==> src/rtl/pong_pkg.sv <==
// Shared types and constants for the Pong match controller.
//   match_state_t : match sequencer states
//   SERVE_LEFT / SERVE_RIGHT : serve_dir encodings
//   FRAME_CNT_W   : width of the frame counter
package pong_pkg;

  typedef enum logic [2:0] {
    IDLE      = 3'd0,
    SERVE     = 3'd1,
    PLAY      = 3'd2,
    PAUSE     = 3'd3,
    POINT     = 3'd4,
    CHECK     = 3'd5,
    GAME_OVER = 3'd6
  } match_state_t;

  localparam logic SERVE_LEFT  = 1'b0;
  localparam logic SERVE_RIGHT = 1'b1;

  localparam int FRAME_CNT_W = 8;

endpackage

==> src/rtl/btn_sync_edge.sv <==
// Button conditioning: 2-FF synchroniser followed by a rising-edge detector.
// No debounce is performed here.
// Ports:
//   clk_i   : clock
//   rst_ni  : asynchronous active-low reset
//   btn_i   : raw asynchronous button level
//   pulse_o : one-cycle pulse on each synchronised rising edge
module btn_sync_edge (
  input  logic clk_i,
  input  logic rst_ni,
  input  logic btn_i,
  output logic pulse_o
);

  logic meta_q;
  logic sync_q;
  logic prev_q;

  always_ff @(posedge clk_i or negedge rst_ni) begin
    if (!rst_ni) begin
      meta_q <= 1'b0;
      sync_q <= 1'b0;
      prev_q <= 1'b0;
    end else begin
      meta_q <= btn_i;
      sync_q <= meta_q;
      prev_q <= sync_q;
    end
  end

  assign pulse_o = sync_q & ~prev_q;

endmodule

==> src/rtl/pong_match_ctrl.sv <==
// Match-level sequencer for Pong. Converts ball out-of-bounds levels into
// single-cycle score pulses, times serve delays in frames, clears the score
// board at match start and detects match end from the score board win flags.
// All outputs are registered.
// Ports:
//   pixel_clk, rst_n              : clock, asynchronous active-low reset
//   fsync                         : one-cycle frame-start pulse
//   start_btn, pause_btn          : raw asynchronous buttons
//   ball_out_left, ball_out_right : ball has left the field (levels)
//   player_1_win, player_2_win    : win flags from score_board
//   player_1_scored, player_2_scored : one-cycle score pulses to score_board
//   score_clr                     : clear to score_board
//   ball_hold, serve_dir, paddles_en : datapath controls
//   game_over, winner             : match result (winner valid with game_over)
//   dbg_state                     : current sequencer state (debug)
module pong_match_ctrl
  import pong_pkg::*;
#(
  parameter int unsigned SERVE_FRAMES = 60,
  parameter int unsigned OVER_FRAMES  = 180
) (
  input  logic       pixel_clk,
  input  logic       rst_n,
  input  logic       fsync,
  input  logic       start_btn,
  input  logic       pause_btn,
  input  logic       ball_out_left,
  input  logic       ball_out_right,
  input  logic       player_1_win,
  input  logic       player_2_win,
  output logic       player_1_scored,
  output logic       player_2_scored,
  output logic       score_clr,
  output logic       ball_hold,
  output logic       serve_dir,
  output logic       paddles_en,
  output logic       game_over,
  output logic       winner,
  output logic [2:0] dbg_state
);

  localparam logic [FRAME_CNT_W-1:0] SERVE_LAST = FRAME_CNT_W'(SERVE_FRAMES - 1);
  localparam logic [FRAME_CNT_W-1:0] OVER_LAST  = FRAME_CNT_W'(OVER_FRAMES - 1);

  logic start_p;
  logic pause_p;

  btn_sync_edge u_start_sync (
    .clk_i   (pixel_clk),
    .rst_ni  (rst_n),
    .btn_i   (start_btn),
    .pulse_o (start_p)
  );

  btn_sync_edge u_pause_sync (
    .clk_i   (pixel_clk),
    .rst_ni  (rst_n),
    .btn_i   (pause_btn),
    .pulse_o (pause_p)
  );

  match_state_t           state_q, state_d;
  logic [FRAME_CNT_W-1:0] frame_cnt_q, frame_cnt_d;
  // Set when leaving GAME_OVER so IDLE lasts one cycle and then serves
  // without waiting for another start press.
  logic                   rearm_q, rearm_d;
  logic                   p1_scored_q, p1_scored_d;
  logic                   p2_scored_q, p2_scored_d;
  logic                   score_clr_q, score_clr_d;
  logic                   ball_hold_q, ball_hold_d;
  logic                   serve_dir_q, serve_dir_d;
  logic                   paddles_en_q, paddles_en_d;
  logic                   game_over_q, game_over_d;
  logic                   winner_q, winner_d;

  always_ff @(posedge pixel_clk or negedge rst_n) begin
    if (!rst_n) begin
      state_q      <= IDLE;
      frame_cnt_q  <= '0;
      rearm_q      <= 1'b0;
      p1_scored_q  <= 1'b0;
      p2_scored_q  <= 1'b0;
      score_clr_q  <= 1'b1;
      ball_hold_q  <= 1'b1;
      serve_dir_q  <= SERVE_LEFT;
      paddles_en_q <= 1'b0;
      game_over_q  <= 1'b0;
      winner_q     <= 1'b0;
    end else begin
      state_q      <= state_d;
      frame_cnt_q  <= frame_cnt_d;
      rearm_q      <= rearm_d;
      p1_scored_q  <= p1_scored_d;
      p2_scored_q  <= p2_scored_d;
      score_clr_q  <= score_clr_d;
      ball_hold_q  <= ball_hold_d;
      serve_dir_q  <= serve_dir_d;
      paddles_en_q <= paddles_en_d;
      game_over_q  <= game_over_d;
      winner_q     <= winner_d;
    end
  end

  always_comb begin
    state_d     = state_q;
    frame_cnt_d = frame_cnt_q;
    rearm_d     = rearm_q;
    p1_scored_d = 1'b0;
    p2_scored_d = 1'b0;
    serve_dir_d = serve_dir_q;
    winner_d    = winner_q;

    case (state_q)
      IDLE: begin
        if (start_p || rearm_q) begin
          state_d     = SERVE;
          serve_dir_d = SERVE_LEFT;
          rearm_d     = 1'b0;
        end
      end

      SERVE: begin
        if (fsync) begin
          if (frame_cnt_q == SERVE_LAST) begin
            state_d = PLAY;
          end else begin
            frame_cnt_d = frame_cnt_q + 1'b1;
          end
        end
      end

      PLAY: begin
        // Simultaneous exits are a let: re-serve in the same direction.
        if (ball_out_left && ball_out_right) begin
          state_d = SERVE;
        end else if (ball_out_left) begin
          p1_scored_d = 1'b1;
          serve_dir_d = SERVE_LEFT;
          state_d     = POINT;
        end else if (ball_out_right) begin
          p2_scored_d = 1'b1;
          serve_dir_d = SERVE_RIGHT;
          state_d     = POINT;
        end else if (pause_p) begin
          state_d = PAUSE;
        end
      end

      POINT: begin
        state_d = CHECK;
      end

      // Score board has registered the point by now, so win flags are current.
      CHECK: begin
        if (player_1_win) begin
          state_d  = GAME_OVER;
          winner_d = 1'b0;
        end else if (player_2_win) begin
          state_d  = GAME_OVER;
          winner_d = 1'b1;
        end else begin
          state_d = SERVE;
        end
      end

      PAUSE: begin
        if (pause_p) begin
          state_d = PLAY;
        end
      end

      GAME_OVER: begin
        if (fsync && (frame_cnt_q != OVER_LAST)) begin
          frame_cnt_d = frame_cnt_q + 1'b1;
        end
        if (start_p && (frame_cnt_q == OVER_LAST)) begin
          state_d = IDLE;
          rearm_d = 1'b1;
        end
      end

      default: begin
        state_d = IDLE;
      end
    endcase

    if (state_d != state_q) begin
      frame_cnt_d = '0;
    end

    // Outputs are registered from the next state so they line up with it.
    score_clr_d  = (state_d == IDLE);
    ball_hold_d  = (state_d != PLAY);
    paddles_en_d = (state_d == SERVE) || (state_d == PLAY) ||
                   (state_d == POINT) || (state_d == CHECK);
    game_over_d  = (state_d == GAME_OVER);
  end

  assign player_1_scored = p1_scored_q;
  assign player_2_scored = p2_scored_q;
  assign score_clr       = score_clr_q;
  assign ball_hold       = ball_hold_q;
  assign serve_dir       = serve_dir_q;
  assign paddles_en      = paddles_en_q;
  assign game_over       = game_over_q;
  assign winner          = winner_q;
  assign dbg_state       = state_q;

endmodule
==> config.mk <==
export PLATFORM = asap7
export DESIGN_NAME = pong_match_ctrl
export DESIGN_NICKNAME = d
export VERILOG_FILES = /design/src/rtl/pong_pkg.sv /design/src/rtl/btn_sync_edge.sv /design/src/rtl/pong_match_ctrl.sv
export SDC_FILE = /design/constraint.sdc
export NUM_CORES = 1
export LEC_CHECK = 0
export CAP_MARGIN = 20
export CELL_PAD_IN_SITES_DETAIL_PLACEMENT = 0
export CELL_PAD_IN_SITES_GLOBAL_PLACEMENT = 1
export CORE_MARGIN = 2
export CORE_UTILIZATION = 50
export CORNER = BC
export CTS_CLUSTER_SIZE = 24
export DETAILED_ROUTE_END_ITERATION = 16
export DONT_BUFFER_PORTS = 1
export PLACE_DENSITY = 0.85
export SETUP_SLACK_MARGIN = 2.0
export SKIP_CTS_REPAIR_TIMING = 1
export SLEW_MARGIN = 20
export SYNTH_ARGS = -nofsm -noshare
export SYNTH_HDL_FRONTEND = slang
export SYNTH_SLANG_ARGS = --single-unit
==> constraint.sdc <==
# times in ps, capacitances in fF
create_clock -name pixel_clk -period 300 [get_ports pixel_clk]
set_input_delay 60 -clock pixel_clk [delete_from_list [all_inputs] [get_ports pixel_clk]]
set_output_delay 60 -clock pixel_clk [all_outputs]
set_load 0.5 [all_outputs]
==> impl_metrics.csv, run 1 <==
group,metric,value,unit
clock_tree,cts.path.max_buffers,2,
synth,synth_ff_type,"DFFASRHQNx1",
power_and_ir_drop,ir_drop,0.004703,V
sta,fmax,3923,MHz
synth,synth_warnings,1,
sta,skew,4.040,ps
synth,ys_types,34,
clock_tree,clock-sinks,26,
power_and_ir_drop,power.switching,166.9,uW
power_and_ir_drop,pwr-share-clk,16.7,%
final_layout,nNetsFinal,182,
synth,syn-cell-area,20.54,sq um
critical_path,crit_type,"reg2reg",
floorplan,rows,23,
power_and_ir_drop,p_int,232.0,uW
routing,wl_per_cell,1.683,um
placement,dp_slack,53.47,ps
final_layout,finalNonFillerCells,218,
critical_path,r2r_setup_slack,45,ps
synth,ys_ff_latch,26,
routing,drt-initial-drc-count,30,
synth,synth-seq-area-share,47.98,%
sta,fin_ws,45.10,ps
grt,grt_pass1_wl,591,um
synth,synthesis.instances,145,
grt,grt_pass1_vias,1284,
sta,hold_violations,0,
synth,yosysTopAreaCell,"DFFASRHQNx1",
routing,vias_per_cell,6.119,
floorplan,die-area,108.3,sq um
placement,dp_hpwl,280.7,um
grt,grt_usage,4.136,%
sta,fin_crit_sh,84.97,%
routing,first_pass_iters,3,
sta,rsz0062_at_grt,"no",
final_layout,antenna_cells,0,
floorplan,ios,20,
sta,setup_viol,0,
placement,gp_congestion,0.5172,
sta,period_minus_slack,254.9,ps
floorplan,die_h,10.41,um
power_and_ir_drop,swShare,41.83,%
min_path,hold_class,"in2reg",
clock_tree,htree_levels,1,
sta,slew_headroom,78.32,%
routing,via_count,1334,
critical_path,arrival,279,ps
clock_tree,cts_root_buffer,"BUFx2",
clock_tree,clk_pin_slew_worst_paths,31,ps
status,status,"completed",
clock_tree,cts_buffers,3,
critical_path,cp_max_fo,8,
critical_path,critPathLaunchType,"register",
routing,drt_wl_total,367,um
synth,synthArstFlopShare,100.0,%
clock_tree,clkLatencyLatePin,37,ps
routing,m4_wirelength,37,um
final_layout,largest_register_ffs,8,
synth,synth_top_cell_area_share,47.98,%
sta,worstMarginPinSlew,69.36,ps
clock_tree,cts_tree,"built",
flow_run,drv_cap,0,
power_and_ir_drop,p_leak,0.01069,uW
routing,dr_wl_m3,194,um
sta,tns,0,ps
power_and_ir_drop,cellPowerDensity,17280,mW/mm^2
routing,drc_errors,0,
placement,port_buffers,0,
floorplan,fp.coreArea,39.23,sq um
final_layout,top_register,"frame_cnt_q",
synth,yosys-top-cells-area,"DFFASRHQNx1 (48%), OR3x1 (6.4%), INVx1 (5.5%)",
synth,synthTopCellsByCount,"DFFASRHQNx1 (26), INVx1 (26), OR3x1 (15)",
placement,numPlacedInstances,212,
floorplan,die_x,10.41,um
critical_path,worstPathRequired,324,ps
routing,drt-m2-wl,119,um
final_layout,stdcell_area,23.08,sq um
floorplan,start_util,52.36,%
power_and_ir_drop,p_comb_share,45.3,%
placement,place_area,22.54,sq um
power_and_ir_drop,seq_power_share,38.0,%
final_layout,layout-drive-gt1-share,24.42,%
sta,finalMaxSlewViolations,0,
final_layout,area_growth,12.35,%
grt,grt_max_degree,27,
critical_path,cp-end-kind,"register",
grt,overflow,0,
routing,final_antenna_net_count,0,
synth,syn_area_per_cell,0.1417,sq um
## worst max-delay path, stage by stage, from the launching register on
cell,delay [ps]
DFFASRHQNx1,58
OR2x6,28
OR3x1,22
OA211x2,23
OA21x2,17
OR3x1,31
XNOR2x1,28
AND4x2,32
## cell usage in the layout (no fill, tap or decap), drive strengths merged
master     count
AOI211         1
OA21           3
OA33           1
BUF            6
NAND2          6
AOI21          2
DFFASRHQN     26
OR2            3
OAI21          4
AND3           7
OR5            3
OR4            1
INV           29
NOR2           6
AND2           8
AO21           7
XOR2           1
OA211          2
OR3           17
TIEHI         26
AND4           7
AO32           1
OA22           1
XNOR2          4
## power by group through the flow
stage	registers, uW	clock network, uW	logic, uW
after floorplan	143	0	188
after global placement	154	0	175
after detailed placement	155	0	178
after CTS	151	68.3	179
after global routing	153	72.0	191
final	152	66.5	181
## metrics by stage
stage	utilization [%]	power (uW)	hold WS, ps
6_report	58.83	398.9	8.753
3_5_place_dp	57.45	332.6	31.22
2_1_floorplan	-	330.8	30.83
5_1_grt	58.83	416.1	6.273
3_3_place_gp	57.45	329.7	30.91
4_1_cts	58.45	398.4	-0.6584
## routing by layer
metal	global-route usage [%]	vias up	part of all wire, %
M7	0	-	0
M6	0	0	0
M5	1.547	0	4.4
M4	1.614	17	10
M3	8.913	82	53
M2	7.979	728	32
M1	-	507	-
## cell type report
| cell class | instances | area (sq um) |
|---|---|---|
| multi-input combinational | 85 | 8.821 |
| tie | 26 | 1.137 |
| fill | 219 | 16.15 |
| clock buffer | 4 | 0.3937 |
| tap | 46 | 1.341 |
| inverter | 29 | 1.385 |
| timing repair buffer | 2 | 0.1458 |
| sequential | 26 | 9.856 |
## cell families after synthesis
group | Yosys count | synth area share, %
AOI/OAI and AO/OA | 22 | 11.85
xor gates and xnor gates | 5 | 3.974
buffers and inverters | 33 | 8.872
DFF | 26 | 47.98
other | 1 | 0.2129
and+or+nand+nor | 58 | 27.11
## worst paths after layout
path / cells after the start / to / startpoint
setup / recovery: 7 / frame_cnt_q[0] / frame_cnt_q[4]
hold / removal: 0 / u_start_sync.meta_q / start_btn
setup reg to reg: 7 / frame_cnt_q[0] / frame_cnt_q[4]
hold reg to reg: 1 / u_start_sync.sync_q / u_start_sync.meta_q
max in group asynchronous: 1 / paddles_en / rst_n
min in group asynchronous: 1 / dbg_state[1] / rst_n
Note: power is estimated with default switching activity, not from simulation.
==> run 2, diff against run 1 <==
clock period = 265 ps   (was 300 ps; I/O delays follow)
==> run 2 against run 1 <==
  * Clock skew shrank 0.92 ps
  * Combinational power grew 17%
  * Clock power shrank 16%
  * Worst hold slack lost 6.0 ps
  * Worst setup slack lost 35 ps
  * Sequential power grew 9.9%
  * Wire length shrank 0.82%
  * Core utilization shrank 0.41 points
  * Total power grew 8.8%
  * Global-route usage is essentially flat
  * Critical path type unchanged
  * Critical endpoint is now frame_cnt_q[3]
  * Highest routed layer unchanged
==> impl_metrics.csv, run 2 (same netlist as run 1, synthesis figures left out) <==
group,metric,value,unit
floorplan,start_util,52.36,%
clock_tree,cts.path.max_buffers,2,
final_layout,fillers,212,
power_and_ir_drop,power.switching,186.8,uW
critical_path,r2r_end,"frame_cnt_q[3]",
sta,slew_headroom,72.63,%
grt,grt_use_m2,7.984,%
clock_tree,cts_buffers,3,
clock_tree,clkLatencyLatePin,36,ps
critical_path,crit_type,"reg2reg",
final_layout,area_growth,11.57,%
clock_tree,cts_tree,"built",
min_path,whs_path_depth,0,
grt,grt_max_degree,27,
flow_run,drv_cap,0,
floorplan,rows,23,
critical_path,cp_max_fo,8,
final_layout,stdcell_area,22.92,sq um
power_and_ir_drop,p_comb_share,48.6,%
critical_path,cp_slowest_cell,"DFFASRHQNx1",
power_and_ir_drop,p_int,247.3,uW
grt,grt_pass1_vias,1256,
sta,finalMaxSlewViolations,0,
sta,hold_slack,2.718,ps
sta,worstMarginPinSlew,87.59,ps
grt,grt_use_m3,8.885,%
routing,drt_wl_total,364,um
critical_path,path_cells,"OR2x6, OR3x1, OA211x2, OA21x2, OR3x1, XNOR2x1, AND4x2",
clock_tree,htree_levels,1,
sta,rsz0062_at_grt,"no",
clock_tree,clk_pin_slew_worst_paths,29,ps
routing,vias_per_cell,6.055,
sta,tns,0,ps
sta,period_minus_slack,254.9,ps
status,status,"completed",
sta,fmax,3924,MHz
min_path,hold_class,"in2reg",
clock_tree,clock-sinks,26,
critical_path,worstPathRequired,288,ps
floorplan,fp.coreArea,39.23,sq um
routing,via_count,1314,
power_and_ir_drop,ir_drop,0.004446,V
grt,use_m4,1.834,%
routing,first_pass_iters,3,
floorplan,ios,20,
power_and_ir_drop,power,434.2,uW
placement,gp_congestion,0.5173,
final_layout,antenna_cells,0,
grt,grt_pass1_wl,596,um
sta,hold_violations,0,
floorplan,die_x,10.41,um
grt,grt_usage,4.181,%
power_and_ir_drop,p_leak,0.01062,uW
grt,overflow,0,
critical_path,r2r_cells,7,
routing,wl_per_cell,1.677,um
sta,setup_viol,0,
power_and_ir_drop,cellPowerDensity,18940,mW/mm^2
power_and_ir_drop,seq_power_share,38.5,%
final_layout,final_util,58.42,%
critical_path,r2r_setup_slack,10,ps
routing,drt-initial-drc-count,28,
routing,drc_errors,0,
critical_path,crit_top_cell,"OR3x1",
power_and_ir_drop,swShare,43.04,%
final_layout,nNetsFinal,182,
critical_path,cp-end-kind,"register",
min_path,hold_end,"u_start_sync.meta_q",
clock_tree,cts_root_buffer,"BUFx2",
critical_path,r2r_start,"frame_cnt_q[4]",
critical_path,cp_top_family,"simple AND/OR/NAND/NOR gates",
critical_path,critPathBufInv,0,
placement,dp_hpwl,281.5,um
final_layout,final_cell_mix,"INVx1 (26), DFFASRHQNx1 (26), TIEHIx1 (26)",
power_and_ir_drop,pwr-share-clk,12.9,%
grt,grt_busiest_layer,"M3",
sta,skew,3.125,ps
floorplan,die-area,108.3,sq um
critical_path,cpPeakStageDelay,58,ps
min_path,worstHoldStart,"start_btn",
critical_path,critPathLaunchType,"register",
critical_path,crit_cells,7,
routing,final_antenna_net_count,0,
placement,port_buffers,0,
final_layout,largest_register_ffs,8,
final_layout,layout-drive-gt1-share,23.98,%
sta,fin_crit_sh,96.17,%
floorplan,die_h,10.41,um
critical_path,arrival,278,ps
final_layout,top_register,"frame_cnt_q",
placement,place_area,22.63,sq um
## run 2: cell count changes in the layout (fill, tap and decap cells not counted), sizes merged
cell and delta:
BUF -1
## run 2: worst register-to-register path, delay by kind of cell, from the launching register on
family / cells / stage delay, ps
AOI/OAI and AO/OA: 2 / 40
xor gates and xnor gates: 1 / 29
DFF: 1 / 58
and+or+nand+nor: 4 / 116
## run 2: cell type report
| cell class | count | area (sq um) | share of cell area [%] |
|---|---|---|---|
| Sequential cell | 26 | 9.856 | 43.00 |
| Multi-Input combinational cell | 85 | 8.821 | 38.49 |
| Inverter | 29 | 1.385 | 6.043 |
| Tap cell | 46 | 1.341 | 5.852 |
| Tie cell | 26 | 1.137 | 4.962 |
| Clock buffer | 3 | 0.2187 | 0.9542 |
| Timing Repair Buffer | 2 | 0.1604 | 0.6997 |
## run 2: per-layer routing
metal	wire length [um]	up-vias	part of all wire [%]
M3	197	61	54
M5	14	0	3.8
M1	-	505	-
M2	119	733	33
M6	0	0	0
M7	0	-	0
M4	33	15	9.1
## run 2: worst max-delay path by stage
stage | from | end
finish | frame_cnt_q[4] | frame_cnt_q[3]
global route | frame_cnt_q[4] | frame_cnt_q[3]
CTS | frame_cnt_q[4] | frame_cnt_q[3]
detailed placement | frame_cnt_q[4] | frame_cnt_q[3]
global placement | frame_cnt_q[4] | frame_cnt_q[3]
floorplan | frame_cnt_q[4] | frame_cnt_q[0]
## run 2: power groups by stage
stage / Sequential [uW] / Combinational, uW / Clock, uW
floorplan: 161 / 213 / 0
global placement: 171 / 205 / 0
detailed placement: 171 / 209 / 0
CTS: 167 / 209 / 58.2
global route: 169 / 223 / 62.1
finish: 167 / 211 / 55.9
## run 2: through the flow
| step | worst slack [ps] | std cells |
|---|---|---|
| final | 10.15 | 217 |
| after global routing | 3.472 | 217 |
| after CTS | 11.98 | 216 |
| after detailed placement | 17.87 | 213 |
| after global placement | 22.36 | 213 |
| after floorplan | 27.51 | 170 |
==> run 3, diff against run 2 <==
GPL_TIMING_DRIVEN = 1   (was not set)
SETUP_SLACK_MARGIN = 50.0   (was 2.0)
==> run 3 against run 2 <==
  * Global-route usage fell by 0.15 points
  * Clock power up 13%
  * Clock skew increased by 1.3 ps
  * Worst hold slack gained 7.2 ps
  * Sequential cell count is the same
  * Via count grew 5.7%
  * Non-clock buffer count rose by 13
  * Sequential share of layout area down 2.4 points
  * Cell area increased by 6.0%
  * First-iteration DRC count shrank 68%
  * Total power up 9.1%
  * Clock-buffer cell count is the same
  * Critical path type unchanged
  * Largest power group unchanged
==> impl_metrics.csv, run 3 (same netlist as run 1, synthesis figures left out) <==
group,metric,value,unit
routing,drc_errors,0,
sta,hold_violations,0,
final_layout,top_register,"frame_cnt_q",
grt,grt_pass1_vias,1266,
sta,fin_crit_sh,89.87,%
routing,final_antenna_net_count,0,
critical_path,crit_top_cell,"OR3x2",
min_path,hold_class,"in2reg",
critical_path,cp-end-kind,"register",
power_and_ir_drop,p_leak,0.01250,uW
flow_run,drv_cap,0,
critical_path,cp_slowest_cell,"DFFASRHQNx1",
floorplan,start_util,52.36,%
power_and_ir_drop,power,473.7,uW
critical_path,r2r_cells,7,
critical_path,arrival,263,ps
sta,finalMaxSlewViolations,0,
clock_tree,cts.path.max_buffers,2,
floorplan,die_x,10.41,um
sta,fmax,4199,MHz
final_layout,area_growth,18.24,%
routing,first_pass_iters,4,
routing,wl_per_cell,1.602,um
clock_tree,cts_root_buffer,"BUFx2",
critical_path,crit_type,"reg2reg",
power_and_ir_drop,cellPowerDensity,19500,mW/mm^2
placement,gp_congestion,0.5332,
clock_tree,clock-sinks,26,
sta,slew_headroom,72.09,%
floorplan,die-area,108.3,sq um
clock_tree,clk_pin_slew_worst_paths,34,ps
clock_tree,clkLatencyLatePin,38,ps
sta,rsz0062_at_grt,"yes",
grt,grt_max_degree,27,
critical_path,cp_top_family,"simple AND/OR/NAND/NOR gates",
clock_tree,cts_tree,"built",
final_layout,finalNonFillerCells,231,
floorplan,die_h,10.41,um
grt,grt_pass1_wl,580,um
placement,port_buffers,0,
critical_path,r2r_end,"frame_cnt_q[6]",
floorplan,rows,23,
critical_path,r2r_start,"frame_cnt_q[1]",
placement,numPlacedInstances,213,
sta,setup_viol,0,
clock_tree,htree_levels,1,
final_layout,stdcell_area,24.29,sq um
placement,dp_hpwl,277.8,um
placement,place_area,22.63,sq um
final_layout,antenna_cells,0,
sta,tns,0,ps
grt,grt_usage,4.033,%
clock_tree,cts_buffers,3,
critical_path,cpPeakStageDelay,51,ps
final_layout,nNetsFinal,195,
sta,skew,4.467,ps
status,status,"completed",
routing,drt_wl_total,370,um
critical_path,crit_end,"frame_cnt_q[6]",
final_layout,final_cell_mix,"INVx1 (26), DFFASRHQNx1 (26), TIEHIx1 (26)",
final_layout,largest_register_ffs,8,
critical_path,path_cells,"OR2x2, OR3x2, OA211x2, OA21x2, OR3x2, XNOR2x1, AND4x2",
routing,drt-initial-drc-count,9,
routing,via_count,1389,
floorplan,ios,20,
power_and_ir_drop,ir_drop,0.004700,V
sta,worstMarginPinSlew,89.32,ps
final_layout,layout-drive-gt1-share,30.81,%
sta,period_minus_slack,238.2,ps
critical_path,startpoint,"frame_cnt_q[1]",
critical_path,critPathBufInv,0,
floorplan,fp.coreArea,39.23,sq um
critical_path,r2r_setup_slack,27,ps
critical_path,worstPathRequired,289,ps
grt,overflow,0,
critical_path,critPathLaunchType,"register",
critical_path,cp_max_fo,8,
routing,vias_per_cell,6.013,
critical_path,crit_cells,7,
[run 3: area by class of cell]
type                    instances  area [sq um]
clock buffers                   3        0.2187
clock inverters                 1       0.07290
fillers                       205         14.94
inverters                      29         1.385
multi-input cells              85         8.894
flip-flops and latches         26         9.856
well taps                      46         1.341
tie cells                      26         1.137
repair buffers                 15         1.385
[run 3: worst reg2reg max path, stage by stage, from the launching register on]
cell         delay (ps)
DFFASRHQNx1          51
OR2x2                24
OR3x2                27
OA211x2              23
OA21x2               17
OR3x2                28
XNOR2x1              26
AND4x2               30
[run 3: worst min path at each step]
| stage | start | end | slack (ps) | cells past startpoint |
|---|---|---|---|---|
| 6_report | pause_btn | u_pause_sync.meta_q | 10 | 1 |
| 5_1_grt | pause_btn | u_pause_sync.meta_q | 8 | 1 |
| 4_1_cts | rst_n | score_clr | -9 | 0 |
| 3_5_place_dp | u_start_sync.meta_q | u_start_sync.sync_q | 32 | 1 |
| 3_3_place_gp | u_start_sync.meta_q | u_start_sync.sync_q | 31 | 1 |
| 2_1_floorplan | rst_n | ball_hold | 27 | 0 |
[run 3: routing by layer]
metal | global-route usage [%] | wire length, um | up-vias | part of all wire [%]
M1 | - | - | 532 | -
M2 | 8.429 | 132 | 778 | 36
M3 | 8.240 | 193 | 68 | 52
M4 | 1.687 | 35 | 11 | 9.5
M5 | 1.245 | 9 | 0 | 2.4
M6 | 0 | 0 | 0 | 0
M7 | 0 | 0 | - | 0
[run 3: report_power, final]
group / total [uW] / switching, uW / internal, uW
Combinational: 255 / 142 / 113
Sequential: 155 / 12.3 / 143
Clock: 63.3 / 45.5 / 17.8
Total: 474 / 200 / 274
[run 3: per-stage QoR]
step | hold slack, ps | util [%] | worst slack [ps]
finish | 9.905 | 61.91 | 26.84
global route | 7.608 | 61.91 | 23.66
CTS | -9.478 | 58.42 | 21.13
detailed placement | 31.50 | 57.67 | 24.61
global placement | 30.92 | 57.67 | 29.32
floorplan | 27.21 | - | 33.60
